===== src/rtl/access_sequencer.sv =====
// access_sequencer: two-factor door access FSM. A camera face match followed by
// a correct touchscreen PIN opens the lock motor. Timeouts, wrong PINs and face
// rejects count as failures, and enough consecutive failures cause a lockout.
// Optional macro ACCESS_LOG_EN: when defined, unlock_count counts successful
// unlocks and saturates at 255. When undefined, unlock_count is tied to 0.
// Ports:
//   CLOCK_50, reset (async, active-high)
//   cam_done / unlock          : camera result. Only the rising edge of cam_done is used.
//   pin_valid / pin_ok         : PIN entry strobe and its result
//   exit_req                   : GUI exit request (level)
//   motor_open, gui_select,
//   lockout                    : decoded from the registered state
//   fail_count, state_o,
//   status_vec, unlock_count   : status back to the display and touchscreen
module access_sequencer #(
  parameter int unsigned TIMEOUT_CYCLES = 500_000_000,
  parameter int unsigned UNLOCK_CYCLES  = 250_000_000,
  parameter int unsigned LOCKOUT_CYCLES = 1_500_000_000,
  parameter int unsigned MAX_FAILS      = 3,
  parameter int          CNT_W          = 31
) (
  input  logic       CLOCK_50,
  input  logic       reset,
  input  logic       cam_done,
  input  logic       unlock,
  input  logic       pin_valid,
  input  logic       pin_ok,
  input  logic       exit_req,
  output logic       motor_open,
  output logic       gui_select,
  output logic       lockout,
  output logic [2:0] fail_count,
  output logic [2:0] state_o,
  output logic [2:0] status_vec,
  output logic [7:0] unlock_count
);

  typedef enum logic [2:0] {
    IDLE     = 3'd0,
    PIN_WAIT = 3'd1,
    UNLOCKED = 3'd2,
    LOCKOUT  = 3'd3,
    FAIL     = 3'd4
  } state_t;

  localparam logic [CNT_W-1:0] LD_TIMEOUT = CNT_W'(TIMEOUT_CYCLES - 1);
  localparam logic [CNT_W-1:0] LD_UNLOCK  = CNT_W'(UNLOCK_CYCLES - 1);
  localparam logic [CNT_W-1:0] LD_LOCKOUT = CNT_W'(LOCKOUT_CYCLES - 1);
  localparam logic [2:0]       MAX_F      = 3'(MAX_FAILS);

  state_t           state, state_nxt;
  logic [CNT_W-1:0] cnt, cnt_nxt, cnt_dec;
  logic             cam_done_q;
  logic             cam_rise;
  logic             face_ok;
  logic             cam_seen;
  logic [2:0]       fail_inc;
  logic             cnt_zero;
  logic             enter_unlock;

  assign cam_rise     = cam_done & ~cam_done_q;
  assign cnt_zero     = (cnt == '0);
  assign cnt_dec      = cnt_zero ? cnt : cnt - 1'b1;
  // The fail counter saturates at 7, so MAX_FAILS=7 still reaches lockout.
  assign fail_inc     = (fail_count == 3'd7) ? 3'd7 : fail_count + 3'd1;
  assign enter_unlock = (state == PIN_WAIT) && pin_valid && pin_ok;

  // State register. The shared down-counter is registered here as well.
  always_ff @(posedge CLOCK_50 or posedge reset) begin
    if (reset) begin
      state <= IDLE;
      cnt   <= '0;
    end else begin
      state <= state_nxt;
      cnt   <= cnt_nxt;
    end
  end

  // Next-state logic and counter update.
  always_comb begin
    state_nxt = state;
    cnt_nxt   = cnt;
    case (state)
      IDLE: begin
        if (cam_rise) begin
          if (unlock) begin
            state_nxt = PIN_WAIT;
            cnt_nxt   = LD_TIMEOUT;
          end else begin
            state_nxt = FAIL;
          end
        end
      end
      PIN_WAIT: begin
        cnt_nxt = cnt_dec;
        // A PIN strobe wins over a timeout on the same cycle. A timeout wins over exit.
        if (pin_valid) begin
          if (pin_ok) begin
            state_nxt = UNLOCKED;
            cnt_nxt   = LD_UNLOCK;
          end else begin
            state_nxt = FAIL;
          end
        end else if (cnt_zero) begin
          state_nxt = FAIL;
        end else if (exit_req) begin
          state_nxt = IDLE;
        end
      end
      FAIL: begin
        if (fail_inc >= MAX_F) begin
          state_nxt = LOCKOUT;
          cnt_nxt   = LD_LOCKOUT;
        end else begin
          state_nxt = IDLE;
        end
      end
      UNLOCKED, LOCKOUT: begin
        cnt_nxt = cnt_dec;
        if (cnt_zero) state_nxt = IDLE;
      end
      default: begin
        state_nxt = IDLE;
        cnt_nxt   = '0;
      end
    endcase
  end

  // Output decode. This logic depends only on the registered state, so these
  // outputs follow an input by exactly one clock. They also clear together with the async reset.
  always_comb begin
    motor_open = 1'b0;
    gui_select = 1'b0;
    lockout    = 1'b0;
    case (state)
      PIN_WAIT: gui_select = 1'b1;
      UNLOCKED: motor_open = 1'b1;
      LOCKOUT:  lockout    = 1'b1;
      default:  ;
    endcase
  end

  assign state_o    = state;
  assign status_vec = {cam_seen, face_ok, gui_select};

  // Edge detector, failure count and status flags.
  always_ff @(posedge CLOCK_50 or posedge reset) begin
    if (reset) begin
      cam_done_q <= 1'b0;
      fail_count <= 3'd0;
      face_ok    <= 1'b0;
      cam_seen   <= 1'b0;
    end else begin
      cam_done_q <= cam_done;

      if (state == FAIL)
        fail_count <= fail_inc;
      else if (enter_unlock || (state == LOCKOUT && cnt_zero))
        fail_count <= 3'd0;

      if (state == IDLE && cam_rise && unlock)
        face_ok <= 1'b1;
      else if (state == FAIL)
        face_ok <= 1'b0;

      // A cam rise outside IDLE is discarded, so it does not set the flag.
      if (state != IDLE && state_nxt == IDLE)
        cam_seen <= 1'b0;
      else if (state == IDLE && cam_rise)
        cam_seen <= 1'b1;
    end
  end

`ifdef ACCESS_LOG_EN
  logic [7:0] unlock_cnt_q;

  always_ff @(posedge CLOCK_50 or posedge reset) begin
    if (reset)
      unlock_cnt_q <= 8'd0;
    else if (enter_unlock && unlock_cnt_q != 8'hFF)
      unlock_cnt_q <= unlock_cnt_q + 8'd1;
  end

  assign unlock_count = unlock_cnt_q;
`else
  assign unlock_count = 8'd0;
`endif

endmodule


===== config.mk =====
export PLATFORM = asap7
export DESIGN_NAME = access_sequencer
export DESIGN_NICKNAME = d
export VERILOG_FILES = /design/src/rtl/access_sequencer.sv
export SDC_FILE = /design/constraint.sdc
export NUM_CORES = 1
export LEC_CHECK = 0
export ABC_AREA = 1
export CAP_MARGIN = 5
export CORE_MARGIN = 2.5
export CORE_UTILIZATION = 40
export CORNER = TC
export DETAILED_ROUTE_END_ITERATION = 12
export DONT_BUFFER_PORTS = 1
export PLACE_DENSITY = 0.66
export SLEW_MARGIN = 10
export SYNTH_ARGS = -nofsm -noshare
export SYNTH_HDL_FRONTEND = slang
export SYNTH_SLANG_ARGS = --single-unit

===== constraint.sdc =====
# times in ps, capacitances in fF
create_clock -name CLOCK_50 -period 320 [get_ports CLOCK_50]
set_input_delay 0 -clock CLOCK_50 [delete_from_list [all_inputs] [get_ports CLOCK_50]]
set_output_delay 0 -clock CLOCK_50 [all_outputs]
set_load 1 [all_outputs]

==> summary.txt, run 1 <==
Outcome
  – Outcome: finished, final reports clean

Drt
  – Drt pass-1 iters: 4
  – Routed Antenna Nets: 0
  – Via count: 3362
  – Wire per inst: 1.897 um
  – DRC violations left: 0
  – Iteration-0 DRC Markers: 40
  – Final wirelength: 1.015 mm
  – Drt via density: between 6 and 7

STA
  – Fin crit share: 96.73%
  – Final hold vios: 0
  – Slew Viols, Final: 0
  – Min Tclk post-route: 309.5 ps
  – Fmax: 3231 MHz
  – Setup TNS Final: 0 ps
  – RSZ-0062 raised after global routing: false
  – Worst-Margin Slew: ~92 ps
  – Clock skew after layout: 4.075 ps
  – Rel. slew slack: 71.40%
  – Final setup viols: 0

Clocking
  – Clk pin slew, worst setup/hold paths: 26 ps
  – H-tree Lvls: 2
  – Worst-case clock buffer depth: 2
  – CTS tree: done
  – Clock Sink Count: 40
  – Clock Tree Root: BUFx4
  – CTS buffer count: 5
  – Worst-skew pair later-pin latency: 58 ps

Synthesis
  – Compound-Gate Fraction of Synth Area: roughly 24%
  – Synth warnings: 1
  – Adder-Cell Fraction of Synth Area: 0%
  – Synth cell count leaders: 42 x INVx1, 40 x DFFASRHQNx1, 40 x NAND2x1
  – Top FF cell, synth: DFFASRHQNx1
  – Top-count cell post-synth: INVx1
  – Synth Instances: 362
  – Synth area leaders: DFFASRHQNx1 33%, NAND2x1 7.7%, OAI21x1 7.4%
  – Area leader, netlist: DFFASRHQNx1
  – Largest family of logic cells by synthesized area: simple AND/OR/NAND/NOR gates
  – Synth top area share: 33.21%
  – XOR/XNOR Fraction of Synth Area: under 10%
  – Register area share after synthesis: 33.21%
  – Simple-Gate Fraction of Synth Area: 32.38%
  – Asr flop ratio synth: 100.0%
  – Syn Std Cell Area: approximately 46 sq um
  – Yosys reg bits: 40
  – Distinct cells, synth: 33
  – Syn Area/Cell: around 0.13 sq um

Final layout
  – Share of layout cells above drive strength 1: 28.10%
  – Final Util: 49.92%
  – # diodes: 0
  – Area Growth Syn to Fin: 19.32%
  – Final net count: 465
  – Fin area: 54.49 sq um

Critical path
  – Kind of critical path: register to register
  – Worst Path Required: 361 ps
  – Worst Path Max Fanout: 7
  – Critical R2R Launch: cnt[6]
  – Worst R2R Setup Slack: 10 ps
  – Startpoint Class: register
  – R2R cell count: 10
  – Arr. time, crit path: 351 ps
  – Worst R2R End: cnt[12]
  – Crit end category: register

Min path
  – Hold path depth: 5
  – Hold_sp: unlock
  – Hold Path Sink: face_ok
  – Min-Delay Path Class: primary input to register

Power and ir drop
  – Cell Pwr Density: 19290 mW/mm^2
  – Max IR drop VDD: 0.005688 V
  – Leak pwr: 39.61 nW

GRT
  – Pin count of the biggest net entering global routing: 22
  – Number of global-route vias before repair: 3142
  – Gr usage total: just over 5%
  – Grt ovf: 0
  – First-pass GRT wire length: about 1.6 mm

Placement
  – I/O Buffers: 0
  – GPL Wtd Cong: 0.6180
  – Detailed placement HPWL: 802.8 um
  – Area after DPL: 51.86 sq um

Floorplan
  – Die X: 15.68 um
  – Core area: 109.1 sq um
  – Io pins: 27
  – Chip height: 15.68 um
  – Starting density of the core: 41.84%
  – Die ar.: 246.0 sq um
  – Row cnt: 38

Job
  – Max Cap Violations: 0
-- metrics by stage --
step / hold slack [ps] / total power [W] / setup WS [ps] / std cells
2_1_floorplan: -10.38 / 0.0008199 / 10.61 / 408
5_1_grt: 6.389 / 0.001098 / 0.04716 / 535
4_1_cts: 5.707 / 0.001049 / 2.562 / 531
6_report: 7.894 / 0.001051 / 10.46 / 535
3_3_place_gp: -10.11 / 0.0009556 / 10.64 / 505
3_5_place_dp: -9.991 / 0.0009606 / 5.614 / 505
-- cell usage in the layout, fill, tap and decap left out, types with 7 or more instances in the layout --
| master | netlist | routed |
|---|---|---|
| DFFASRHQNx1 | 40 | 40 |
| TIELOx1 | 1 | 8 |
| AND2x2 | 15 | 15 |
| NAND2x2 | 9 | 11 |
| AOI21x1 | 28 | 28 |
| OA21x2 | 9 | 9 |
| NAND2x1 | 40 | 38 |
| AND3x1 | 14 | 14 |
| OAI21x1 | 29 | 29 |
| BUFx2 | 13 | 18 |
| AND4x1 | 7 | 7 |
| AO21x1 | 25 | 25 |
| NOR2x1 | 35 | 34 |
| BUFx3 | 2 | 40 |
| INVx1 | 42 | 42 |
| TIEHIx1 | 1 | 40 |
-- registers in the layout, summed over array words and instances (netlist names) --
name	cells
cnt	31
fail_count	3
state_o	3
cam_done_q	1
cam_seen	1
face_ok	1
-- repair_timing --
action                                  4_1_cts  5_1_grt
hold buffers                                 18        0
hold endpoints to repair                     46        0
endpoints found under the setup margin        0        4
gates resized for setup                       0        3
setup buffers                                 0        4
-- layer usage --
layer	wire [um]	up-vias	GRT usage (%)	part of all wire (%)
M1	-	1319	-	-
M2	377	1868	11.15	37
M3	512	164	10.36	50
M4	112	11	2.403	11
M5	11	0	0.8744	1.1
M6	0	0	0	0
M7	0	-	0	0
-- logic make-up after synthesis --
kind of cell              after synthesis
DFF                                    40
AOI/OAI and AO/OA                     101
and+or+nand+nor                       148
other                                   2
buffers and inverters                  67
xor gates and xnor gates                4
-- worst max-delay path, stage by stage, from the launching register on --
cell and delay (ps):
DFFASRHQNx1 71, NAND2x1 30, NOR2x2 22, NAND2x2 23
NOR2x2 21, NAND2x2 27, BUFx6f 25, AND3x4 27
INVx3 8, AO21x2 27, NAND2x2 10
-- layout make-up --
| cell class | instances | area, sq um |
|---|---|---|
| Clock buffer | 5 | 0.5103 |
| Clock inverter | 3 | 0.2187 |
| Fill cell | 578 | 54.66 |
| Inverter | 49 | 2.289 |
| Multi-Input combinational cell | 253 | 26.74 |
| Sequential cell | 40 | 15.16 |
| Tap cell | 76 | 2.216 |
| Tie cell | 48 | 2.100 |
| Timing Repair Buffer | 61 | 5.249 |
-- power breakdown --
group          switching (W)  internal, W  total [W]
registers          0.0000526     0.000227   0.000280
logic               0.000402     0.000284   0.000685
clock network      0.0000531    0.0000322  0.0000853
-- worst max path at each step --
stage	from	cells past startpoint	slack (ps)	end
floorplan	cnt[9]	10	11	cnt[12]
global placement	cnt[9]	10	11	cnt[23]
detailed placement	cnt[9]	10	6	cnt[23]
CTS	cnt[9]	10	3	cnt[23]
global route	cnt[6]	10	0.05	cnt[12]
finish	cnt[6]	10	10	cnt[12]
(Power assumes the default switching activity.)
==> inputs of run 2 (changes only) <==
--- a/config.mk
+++ b/config.mk
@@ -12,7 +12,6 @@
 export CORNER = TC
 export DETAILED_ROUTE_END_ITERATION = 12
 export DONT_BUFFER_PORTS = 1
-export PLACE_DENSITY = 0.66
 export SLEW_MARGIN = 10
 export SYNTH_ARGS = -nofsm -noshare
 export SYNTH_HDL_FRONTEND = slang
==> summary.txt, run 2 (synthesized netlist as in run 1, its figures left out) <==
Final layout
  – Commonest cells after routing, fill and taps aside: 44 x BUFx3, 42 x INVx1, 40 x DFFASRHQNx1, 40 x TIEHIx1, 37 x NAND2x1
  – Final non-filler cell total: 540
  – Commonest non-fill, non-tap cell in the layout: BUFx3
  – Max reg flops: 31
  – Area Growth Syn to Fin: 20.82%
  – Fin area: 55.17 sq um
  – Share of layout cells above drive strength 1: around 29%
  – Top reg by flops: cnt
  – Final net count: 470
  – # diodes: 0

STA
  – Final hold vios: 0
  – Min Tclk post-route: 309.9 ps
  – Slew Viols, Final: 0
  – Rel. slew slack: 60.94%
  – Clock skew after layout: 5.020 ps
  – Final WS setup: 10.07 ps
  – Fmax: between 3000 and 4000 MHz
  – Setup TNS Final: 0 ps
  – Worst-Margin Slew: 125.0 ps
  – Fin crit share: 96.85%
  – Final setup viols: 0

Drt
  – Via count: 3461
  – M2 Routed Length: 393 um
  – WL M3: ~520 um
  – Wire per inst: 1.976 um
  – DRC violations left: 0
  – Drt via density: 6.409
  – DR WL M4: 134 um
  – Drt pass-1 iters: 3
  – Iteration-0 DRC Markers: 57
  – Final wirelength: 1.067 mm
  – Routed Antenna Nets: 0

Power and ir drop
  – Leak pwr: a little over 40 nW
  – Cell Pwr Density: 19500 mW/mm^2
  – Max IR drop VDD: 0.004477 V

Critical path
  – Worst Path Required: 362 ps
  – Kind of critical path: register to register
  – Worst Path Max Fanout: 7
  – Startpoint Class: register
  – Arr. time, crit path: 352 ps
  – Crit end category: register

Min path
  – Min-Delay Path Class: primary input to register

Clocking
  – Clock Tree Root: BUFx4
  – Worst-skew pair later-pin latency: 59 ps
  – H-tree Lvls: 2
  – Clk pin slew, worst setup/hold paths: 27 ps
  – Clock Sink Count: 40
  – CTS buffer count: 5
  – CTS tree: done
  – Worst-case clock buffer depth: 2

Floorplan
  – Core area: 109.1 sq um
  – Starting density of the core: 41.84%
  – Die X: 15.68 um
  – Chip height: roughly 16 um
  – Io pins: 27
  – Die ar.: between 200 and 250 sq um
  – Row cnt: 38

Placement
  – I/O Buffers: 0
  – Detailed placement HPWL: 824.1 um
  – Post-Place Worst Slack: approximately 1.9 ps
  – Cells after DPL: 502
  – Area after DPL: 51.60 sq um
  – GPL Wtd Cong: 0.5793

Job
  – Max Cap Violations: 0

GRT
  – Grt ovf: 0
  – First-pass GRT wire length: 1.691 mm
  – Pin count of the biggest net entering global routing: 29
  – Gr usage total: 5.322%
  – Number of global-route vias before repair: 3246

Outcome
  – Outcome: finished, final reports clean
==> run 2: routing by layer <==
layer | GRT usage (%) | up-vias | part of all wire (%)
M1 | - | 1329 | -
M2 | 11.78 | 1914 | 37
M3 | 10.57 | 194 | 49
M4 | 2.371 | 24 | 13
M5 | 1.085 | 0 | 1.7
M6 | 0 | 0 | 0
M7 | 0 | - | 0
==> run 2: final timing paths <==
kind / startpoint / endpoint / slack, ps / cells past startpoint
max reg2reg: cnt[16] / cnt[12] / 10 / 10
min reg2reg: face_ok / face_ok / 57 / 1
max in group asynchronous: reset / cnt[12] / 217 / 7
max: cnt[16] / cnt[12] / 10 / 10
min in group asynchronous: reset / cnt[9] / 9 / 6
min: pin_ok / state_o[1] / 2 / 5
==> run 2: timing repair <==
item                                    CTS  global route
hold endpoints to repair                 46             0
endpoints found under the setup margin    0             6
resized for setup                         0             5
setup buffers                             0            11
hold buffers                             19             0
==> run 2: through the flow <==
stage | util [%] | hold slack, ps | power, W
3_3_place_gp | 47.27 | -10.08 | 0.0009534
6_report | 50.55 | 2.189 | 0.001076
3_5_place_dp | 47.27 | -10.10 | 0.0009574
5_1_grt | 50.55 | 2.763 | 0.001123
4_1_cts | 49.35 | 2.858 | 0.001063
2_1_floorplan | - | -10.38 | 0.0008199
==> run 2: where the power goes <==
group | total [W] | internal [W] | switching (W)
clock network | 0.0000986 | 0.0000442 | 0.0000544
logic | 0.000696 | 0.000290 | 0.000406
registers | 0.000281 | 0.000227 | 0.0000535
==> run 2: final cells by class <==
class / instances / area [sq um]
Sequential cell: 40 / 15.16
Multi-Input combinational cell: 253 / 26.86
Fill cell: 608 / 53.98
Tie cell: 48 / 2.100
Inverter: 49 / 2.289
Clock buffer: 6 / 0.7144
Tap cell: 76 / 2.216
Clock inverter: 2 / 0.1604
Timing Repair Buffer: 66 / 5.672
==> run 2: critical path, stage by stage (launching register included) <==
cell and delay, ps:
DFFASRHQNx1 76, NAND2x2 24, NOR2x1 21, NAND2x2 20
NOR2x2 22, NAND2x2 31, BUFx3 26, AND3x4 27
INVx3 8, AO21x2 27, NAND2x2 10
==> inputs of run 3 (changes only) <==
==> constraint.sdc (replaced) <==
# times in ps, capacitances in fF
create_clock -name CLOCK_50 -period 330 [get_ports CLOCK_50]
set_input_delay 0 -clock CLOCK_50 [delete_from_list [all_inputs] [get_ports CLOCK_50]]
set_output_delay 0 -clock CLOCK_50 [all_outputs]
set_load 1 [all_outputs]
==> summary.txt, run 3 (synthesized netlist as in run 1, its figures left out) <==
Clocking
  – CTS buffer count: 5
  – Clock Tree Root: BUFx4
  – Worst-case clock buffer depth: 2
  – CTS tree: done
  – Worst-skew pair later-pin latency: slightly below 60 ps
  – Clock Sink Count: 40
  – H-tree Lvls: 2
  – Clk pin slew, worst setup/hold paths: between 20 and 30 ps

STA
  – Fin crit share: ~96%
  – Slew Viols, Final: 0
  – Fmax: 3147 MHz
  – Rel. slew slack: 73.86%
  – Final hold vios: 0
  – Min Tclk post-route: 317.8 ps
  – Clock skew after layout: 4.017 ps
  – Final setup viols: 0
  – Setup TNS Final: 0 ps
  – RSZ-0062 raised after global routing: false
  – Worst-Margin Slew: 83.66 ps
  – Final WS setup: 12.22 ps

Final layout
  – Fill cell count: 607
  – Area Growth Syn to Fin: 16.98%
  – Share of layout cells above drive strength 1: around a quarter
  – Final net count: 454
  – # diodes: 0
  – Commonest cells after routing, fill and taps aside: 42 x INVx1, 40 x DFFASRHQNx1, 40 x TIEHIx1, 39 x NAND2x1, 34 x NOR2x1
  – Top reg by flops: cnt
  – Max reg flops: 31
  – Commonest non-fill, non-tap cell in the layout: INVx1

Floorplan
  – Die X: 15.68 um
  – Core area: between 100 and 150 sq um
  – Row cnt: 38
  – Starting density of the core: between 40% and 50%
  – Chip height: 15.68 um
  – Die ar.: 246.0 sq um
  – Io pins: 27

GRT
  – Pin count of the biggest net entering global routing: 23
  – Global-route M2 utilization: 11.07%
  – Gr usage total: 5.038%
  – Global routing's busiest layer: M2
  – Grt ovf: 0
  – First-pass GRT wire length: between 1.5 and 2 mm
  – Number of global-route vias before repair: 3067
  – GRT M3 Usage: 10.03%
  – M4 usage: 2.323%

Power and ir drop
  – Cell Pwr Density: 18740 mW/mm^2
  – Max IR drop VDD: 0.004585 V
  – Leak pwr: roughly 38 nW

Drt
  – DRC violations left: 0
  – Drt pass-1 iters: 4
  – Routed Antenna Nets: 0
  – Drt via density: 6.359
  – Wire per inst: 1.916 um
  – Final wirelength: ~1.0 mm
  – Via count: ~3300
  – Iteration-0 DRC Markers: 64

Critical path
  – Startpoint Class: register
  – Arr. time, crit path: around 360 ps
  – CP max stage delay: roughly 66 ps
  – Kind of critical path: register to register
  – Slowest CP cell: DFFASRHQNx1
  – Worst Path Max Fanout: 6
  – Worst path buffer plus inverter count: 2
  – Crit end category: register
  – CP top delay family: simple AND/OR/NAND/NOR gates
  – CP cell instances: NAND2x1 > NOR2x1 > NAND2x1 > NOR2x2 > NAND2x2 > BUFx3 > AND3x4 > INVx3 > AO21x2 > NAND2x2
  – Worst Path Required: between 300 and 400 ps

Placement
  – GPL Wtd Cong: 0.6073
  – Post-Place Worst Slack: between 1.5 and 2 ps
  – Detailed placement HPWL: ~800 um
  – I/O Buffers: 0

Min path
  – Min-Delay Path Class: primary input to asynchronous set/reset pin

Job
  – Max Cap Violations: 0

Outcome
  – Outcome: finished, final reports clean
==> run 3: worst min-delay path: stages <==
cell	delay [ps]
BUFx2	15
BUFx2	17
BUFx2	17
INVx1	9
BUFx3	36
==> run 3: metrics by stage <==
stage	instances	hold WS [ps]	utilization (%)	power, W	area, sq um
6_report	524	0.07427	48.94	0.001001	53.42
5_1_grt	524	1.231	48.94	0.001044	53.42
4_1_cts	520	1.229	48.52	0.0009975	52.95
3_5_place_dp	495	-10.11	46.61	0.0009022	50.87
3_3_place_gp	495	-10.10	46.61	0.0008994	50.87
2_1_floorplan	408	-10.38	-	0.0007951	47.68
==> run 3: worst paths after layout <==
path,from,endpoint,slack (ps),cells after the start
setup / recovery,cnt[19],cnt[12],12,10
hold / removal,reset,fail_count[0],0.07,5
setup reg to reg,cnt[19],cnt[12],12,10
hold reg to reg,face_ok,face_ok,57,1
max in group asynchronous,reset,cnt[7],293,5
min in group CLOCK_50,pin_ok,cnt[10],2,5
==> run 3: power breakdown <==
| group | switching [W] | internal, W |
|---|---|---|
| Clock | 0.0000501 | 0.0000420 |
| Combinational | 0.000376 | 0.000255 |
| Sequential | 0.0000570 | 0.000221 |
| Total | 0.000483 | 0.000518 |
==> run 3: routing by layer <==
layer | vias up | wire [um]
M6 | 0 | 0
M5 | 0 | 12
M4 | 15 | 103
M2 | 1858 | 391
M1 | 1297 | -
M3 | 162 | 498
M7 | - | 0
==> run 3: cell type report <==
type | instances | area, sq um | share of cell area [%]
sequential | 40 | 15.16 | 28.38
timing repair buffer | 50 | 4.126 | 7.724
tap | 76 | 2.216 | 4.148
tie | 48 | 2.100 | 3.930
inverter | 49 | 2.289 | 4.285
multi-input combinational | 253 | 26.68 | 49.95
clock buffer | 7 | 0.7582 | 1.419
clock inverter | 1 | 0.08748 | 0.1638
==> run 3: repair_timing <==
item / CTS / global route
hold buffers: 17 / 0
gates resized for setup: 0 / 2
setup endpoints to repair: 0 / 10
setup buffers: 0 / 4
hold endpoints to repair: 24 / 0
